[src/rtl/serial_adder_ctrl.sv]
// serial_adder_ctrl - bit-serial adder controller.
//
// Sequences a single full-adder cell over WIDTH clock cycles, LSB first,
// producing {cout,sum} = a + b + cin (mod 2^(WIDTH+1)).
//
// Parameters:
//   WIDTH  operand/result width in bits (>= 2)
//   CNT_W  bit-counter width, derived from WIDTH
//
// Ports:
//   clk    in   rising-edge clock
//   rst_n  in   synchronous reset, active-low
//   start  in   request, accepted only in IDLE
//   sub    in   subtract select (only with SERIAL_ADDER_SUB_EN)
//   a, b   in   operands, sampled on the accepting edge
//   cin    in   carry-in, sampled on the accepting edge
//   busy   out  high while bits are being processed
//   done   out  one-cycle pulse, result valid
//   sum    out  result, held until the next result is written
//   cout   out  final carry-out (no-borrow flag when subtracting)
//
// Build option: define SERIAL_ADDER_SUB_EN to add the 'sub' input
// (a - b via a + ~b + 1).

module half_adder (
  input  logic a,
  input  logic b,
  output logic sum,
  output logic carry
);
  assign sum   = a ^ b;
  assign carry = a & b;
endmodule

module full_adder (
  input  logic x,
  input  logic y,
  input  logic z,
  output logic sum,
  output logic carry
);
  logic w_s1;
  logic w_c1;
  logic w_c2;

  half_adder u_ha0 (.a(x),    .b(y), .sum(w_s1), .carry(w_c1));
  half_adder u_ha1 (.a(w_s1), .b(z), .sum(sum),  .carry(w_c2));

  assign carry = w_c1 | w_c2;
endmodule

module serial_adder_ctrl #(
  parameter  int WIDTH = 8,
  localparam int CNT_W = $clog2(WIDTH + 1)
) (
  input  logic             clk,
  input  logic             rst_n,
  input  logic             start,
`ifdef SERIAL_ADDER_SUB_EN
  input  logic             sub,
`endif
  input  logic [WIDTH-1:0] a,
  input  logic [WIDTH-1:0] b,
  input  logic             cin,
  output logic             busy,
  output logic             done,
  output logic [WIDTH-1:0] sum,
  output logic             cout
);

  localparam logic [1:0] S_IDLE = 2'd0;
  localparam logic [1:0] S_RUN  = 2'd1;
  localparam logic [1:0] S_DONE = 2'd2;

  localparam logic [CNT_W-1:0] LAST_BIT = CNT_W'(WIDTH - 1);

  logic [1:0]       r_state;
  logic [WIDTH-1:0] r_opa;
  logic [WIDTH-1:0] r_opb;
  logic             r_carry;
  logic [CNT_W-1:0] r_cnt;
  // Holds the WIDTH-1 most recent cell sums; the final bit is merged in
  // combinationally so the visible result only changes once per operation.
  logic [WIDTH-2:0] r_sacc;
  logic [WIDTH-1:0] r_sum;
  logic             r_cout;

  logic [WIDTH-1:0] w_opb_ld;
  logic             w_cin_ld;
  logic             w_fa_s;
  logic             w_fa_c;
  logic [WIDTH-1:0] w_sacc_full;

`ifdef SERIAL_ADDER_SUB_EN
  assign w_opb_ld = sub ? ~b : b;
  assign w_cin_ld = sub ? 1'b1 : cin;
`else
  assign w_opb_ld = b;
  assign w_cin_ld = cin;
`endif

  full_adder u_fa (
    .x    (r_opa[0]),
    .y    (r_opb[0]),
    .z    (r_carry),
    .sum  (w_fa_s),
    .carry(w_fa_c)
  );

  assign w_sacc_full = {w_fa_s, r_sacc};

  always_ff @(posedge clk) begin
    if (!rst_n) begin
      r_state <= S_IDLE;
      r_opa   <= '0;
      r_opb   <= '0;
      r_carry <= 1'b0;
      r_cnt   <= '0;
      r_sacc  <= '0;
      r_sum   <= '0;
      r_cout  <= 1'b0;
    end else begin
      case (r_state)
        S_IDLE: begin
          if (start) begin
            r_opa   <= a;
            r_opb   <= w_opb_ld;
            r_carry <= w_cin_ld;
            r_cnt   <= '0;
            r_state <= S_RUN;
          end
        end
        S_RUN: begin
          r_opa   <= {1'b0, r_opa[WIDTH-1:1]};
          r_opb   <= {1'b0, r_opb[WIDTH-1:1]};
          r_carry <= w_fa_c;
          r_sacc  <= w_sacc_full[WIDTH-1:1];
          r_cnt   <= r_cnt + CNT_W'(1);
          if (r_cnt == LAST_BIT) begin
            r_sum   <= w_sacc_full;
            r_cout  <= w_fa_c;
            r_state <= S_DONE;
          end
        end
        S_DONE:  r_state <= S_IDLE;
        default: r_state <= S_IDLE;
      endcase
    end
  end

  assign busy = (r_state == S_RUN);
  assign done = (r_state == S_DONE);
  assign sum  = r_sum;
  assign cout = r_cout;

endmodule

[config.mk]
export PLATFORM = asap7
export DESIGN_NAME = serial_adder_ctrl
export DESIGN_NICKNAME = d
export VERILOG_FILES = /design/src/rtl/serial_adder_ctrl.sv
export SDC_FILE = /design/constraint.sdc
export NUM_CORES = 1
export LEC_CHECK = 0
export BUFFER_PORTS_ARGS = -buffer_cell BUFx2_ASAP7_75t_R
export CORE_AREA = 0.5 0.5 8.5 7.1
export CORNER = TC
export CTS_BUF_LIST = BUFx4_ASAP7_75t_R BUFx8_ASAP7_75t_R BUFx16f_ASAP7_75t_R
export DETAILED_ROUTE_END_ITERATION = 10
export DIE_AREA = 0 0 9 7.6
export MAX_ROUTING_LAYER = M5
export PLACE_DENSITY = 0.76
export SLEW_MARGIN = 30
export SYNTH_ARGS = -nofsm -noshare
export SYNTH_HDL_FRONTEND = slang
export SYNTH_SLANG_ARGS = --single-unit
[constraint.sdc]
# times in ps, capacitances in fF
create_clock -name clk -period 703 [get_ports clk]
set_clock_uncertainty 20 [all_clocks]
set_input_delay 210.9 -clock clk [delete_from_list [all_inputs] [get_ports clk]]
set_output_delay 210.9 -clock clk [all_outputs]
set_load 5 [all_outputs]
==> reports/metrics.yaml <==
status:
  status: "finished, final reports clean"
clock_network:
  clockRootBuffer: "BUFx4"
  cts_buffers: 5
  cts_buffer_depth: 2
  cts_resized: 0
  clock_latency_ps: 56
  htree_levels: 2
  postCtsHoldBufs: 0
  cts_tree: "done"
  path_clk_slew_ps: 24
  cts_sinks: 39
  postCtsSetupRepairBufs: 0
power:
  pwr-share-seq: 0.552
  clkPwrFrac: 0.292
  p_leak_uw: 0.02556
  ir_worst_vdd_v: 0.001115
  intPower_uw: 96.90
  swShare: 0.2625
  powerDensity_mw_per_mm2: 4419
  comb_power_share: 0.156
  p_sw_uw: 34.50
die:
  start_util: 0.5207
  die_area_um2: 68.40
  core_area_um2: 51.44
  rows: 24
  num_io_pins: 31
  die_y_um: 7.600
  die_width_um: 9
routing:
  route.m4.wl_um: 21
  vias: 1682
  drt_wl_total_um: 375
  first_pass_iters: 2
  ant_nets: 0
  via_per_inst: 6.094
  routed-wl-m3_um: 170
  wl_m2_um: 170
  top_layer_used: "M5"
  drtIter0Drc: 49
  drcViolationCount: 0
  wire_per_inst_um: 1.359
grt:
  grt_usage: 0.09932
  grt_pass1_wl_um: 665
  grt.overflow.total: 0
  first_global_vias: 1618
  grt_max_degree: 40
setup_path:
  cp-start-kind: "flop"
  arrival_ps: 257
  crit_path_end_kind: "output pin"
  r2r-start: "r_state[0]$_SDFFE_PN0P_"
  critPathMaxFanout: 13
  critical_path_class: "reg2out"
  worstSetupStartpoint: "r_state[0]$_SDFFE_PN0P_"
  worst-endpoint-required_ps: 472
sta:
  setup-violations-final: 0
  finalSetupTns_ps: 0
  slew_headroom: 0.5688
  rsz0062_at_grt: "false"
  final_hold_viol_count: 0
  finalCriticalPeriod_ps: 488.3
  max_clock_freq_mhz: 2048
  worst_slack_ps: 214.7
  tightest_slew_ps: 138.0
  min_period_over_period: 0.6946
  maxSlewViolCount: 0
placement:
  port_buffers: 30
  dp_hpwl_um: 259.3
  gp_congestion: 0.5232
  pre_cts_slack_ps: 274.7
finish:
  final_common_cell: "DFFHQNx1"
  fillers: 278
  nNetsFinal: 248
  drive_gt1_frac: 0.4518
  layout_common_cells: "DFFHQNx1 (39), BUFx2 (30), OA211x2 (28)"
  syn2layout_area_growth_pct: 11.05
  n_antenna_cell: 0
synth:
  synthCells: 206
  synth_nets: 227
  yosys-top-cells-area: "DFFHQNx1 (42%), OA211x2 (12%), NAND2x1 (7.5%), OAI21x1 (7.0%), AND2x2 (6.2%)"
  synth-seq-cells: 39
  ys_warn_count: 1
  synth.top_cell.area_share: 0.4246
  synth_area_leader_cell: "DFFHQNx1"
  syn-cell-area_um2: 26.78
  avgSynthCellArea_um2: 0.1300
  ys_seq_area_frac: 0.4246
  yosys.cell_types.count: 22
hold_path:
  hp-class: "reg2reg"
  min_from: "r_opb[1]$_SDFFE_PN0P_"
flow_run:
  drv_cap: 0
## registers in the layout, indices dropped and copies added (netlist names)
name	cells
r_opa	8
r_opb	8
sum	8
r_sacc	7
r_cnt	4
r_state	2
cout	1
r_carry	1
## layout make-up
class | instances | area, um2 | area share
clock buffer | 6 | 0.6124 | 0.02059
clock inverter | 2 | 0.1458 | 0.004902
timing repair buffer | 31 | 2.274 | 0.07647
multi-input combinational | 124 | 12.80 | 0.4304
sequential | 39 | 11.37 | 0.3824
inverter | 26 | 1.137 | 0.03824
tap | 48 | 1.400 | 0.04706
## stage by stage
step / instances / utilization / area, um2 / power [uW] / hold slack, ps
finish: 276 / 0.5782 / 29.74 / 131.4 / 50.70
global route: 276 / 0.5782 / 29.74 / 135.2 / 53.48
global placement: 268 / 0.5635 / 28.99 / 95.70 / 55.11
CTS: 276 / 0.5782 / 29.74 / 132.0 / 51.90
floorplan: 206 / - / 26.78 / 93.44 / 51.51
detailed placement: 268 / 0.5635 / 28.99 / 95.88 / 55.39
## power groups by stage
stage	logic (uW)	registers, uW	clock network, uW
after floorplan	18.6	74.8	0
after global placement	20.5	75.2	0
after detailed placement	20.6	75.2	0
after CTS	20.7	72.5	38.7
after global routing	21.7	72.8	40.7
final	20.6	72.5	38.4
## layer usage
layer,global-route usage,vias to the layer above
M5,0.02984,0
M7,-,-
M2,0.1820,881
M3,0.1393,54
M4,0.02542,19
M1,-,728
M6,-,0
## synthesized netlist by cell type (all sizes together)
cell type and instances:
OR5 1, AO221 1, FA 1, DFFHQN 39
OR3 1, OR4 1, OAI21 16, BUF 17
AND4 3, AND2 19, NOR2 3, AND3 3
OA211 28, OR2 2, INV 26, AO21 10
OA21 11, NAND2 23, AND5 1
## kinds of logic after synthesis
family                     Yosys count  share of synthesized area
and+or+nand+nor                     57                     0.1987
DFF                                 39                     0.4246
adders and majority gates            1                   0.007621
AOI/OAI and AO/OA                   66                     0.2716
buffers and inverters               43                    0.09744
## worst paths after layout
kind	cells after the start	slack, ps	endpoint
max	4	215	busy
min	2	51	r_opb[0]$_SDFFE_PN0P_
max reg2reg	5	372	r_opb[1]$_SDFFE_PN0P_
min reg2reg	2	51	r_opb[0]$_SDFFE_PN0P_
## worst max-delay path: stages, from the launching register on
cell	delay (ps)
DFFHQNx1	79
INVx1	54
NAND2x1	30
INVx1	12
BUFx2	28
Power figures use the tool's default switching activity.
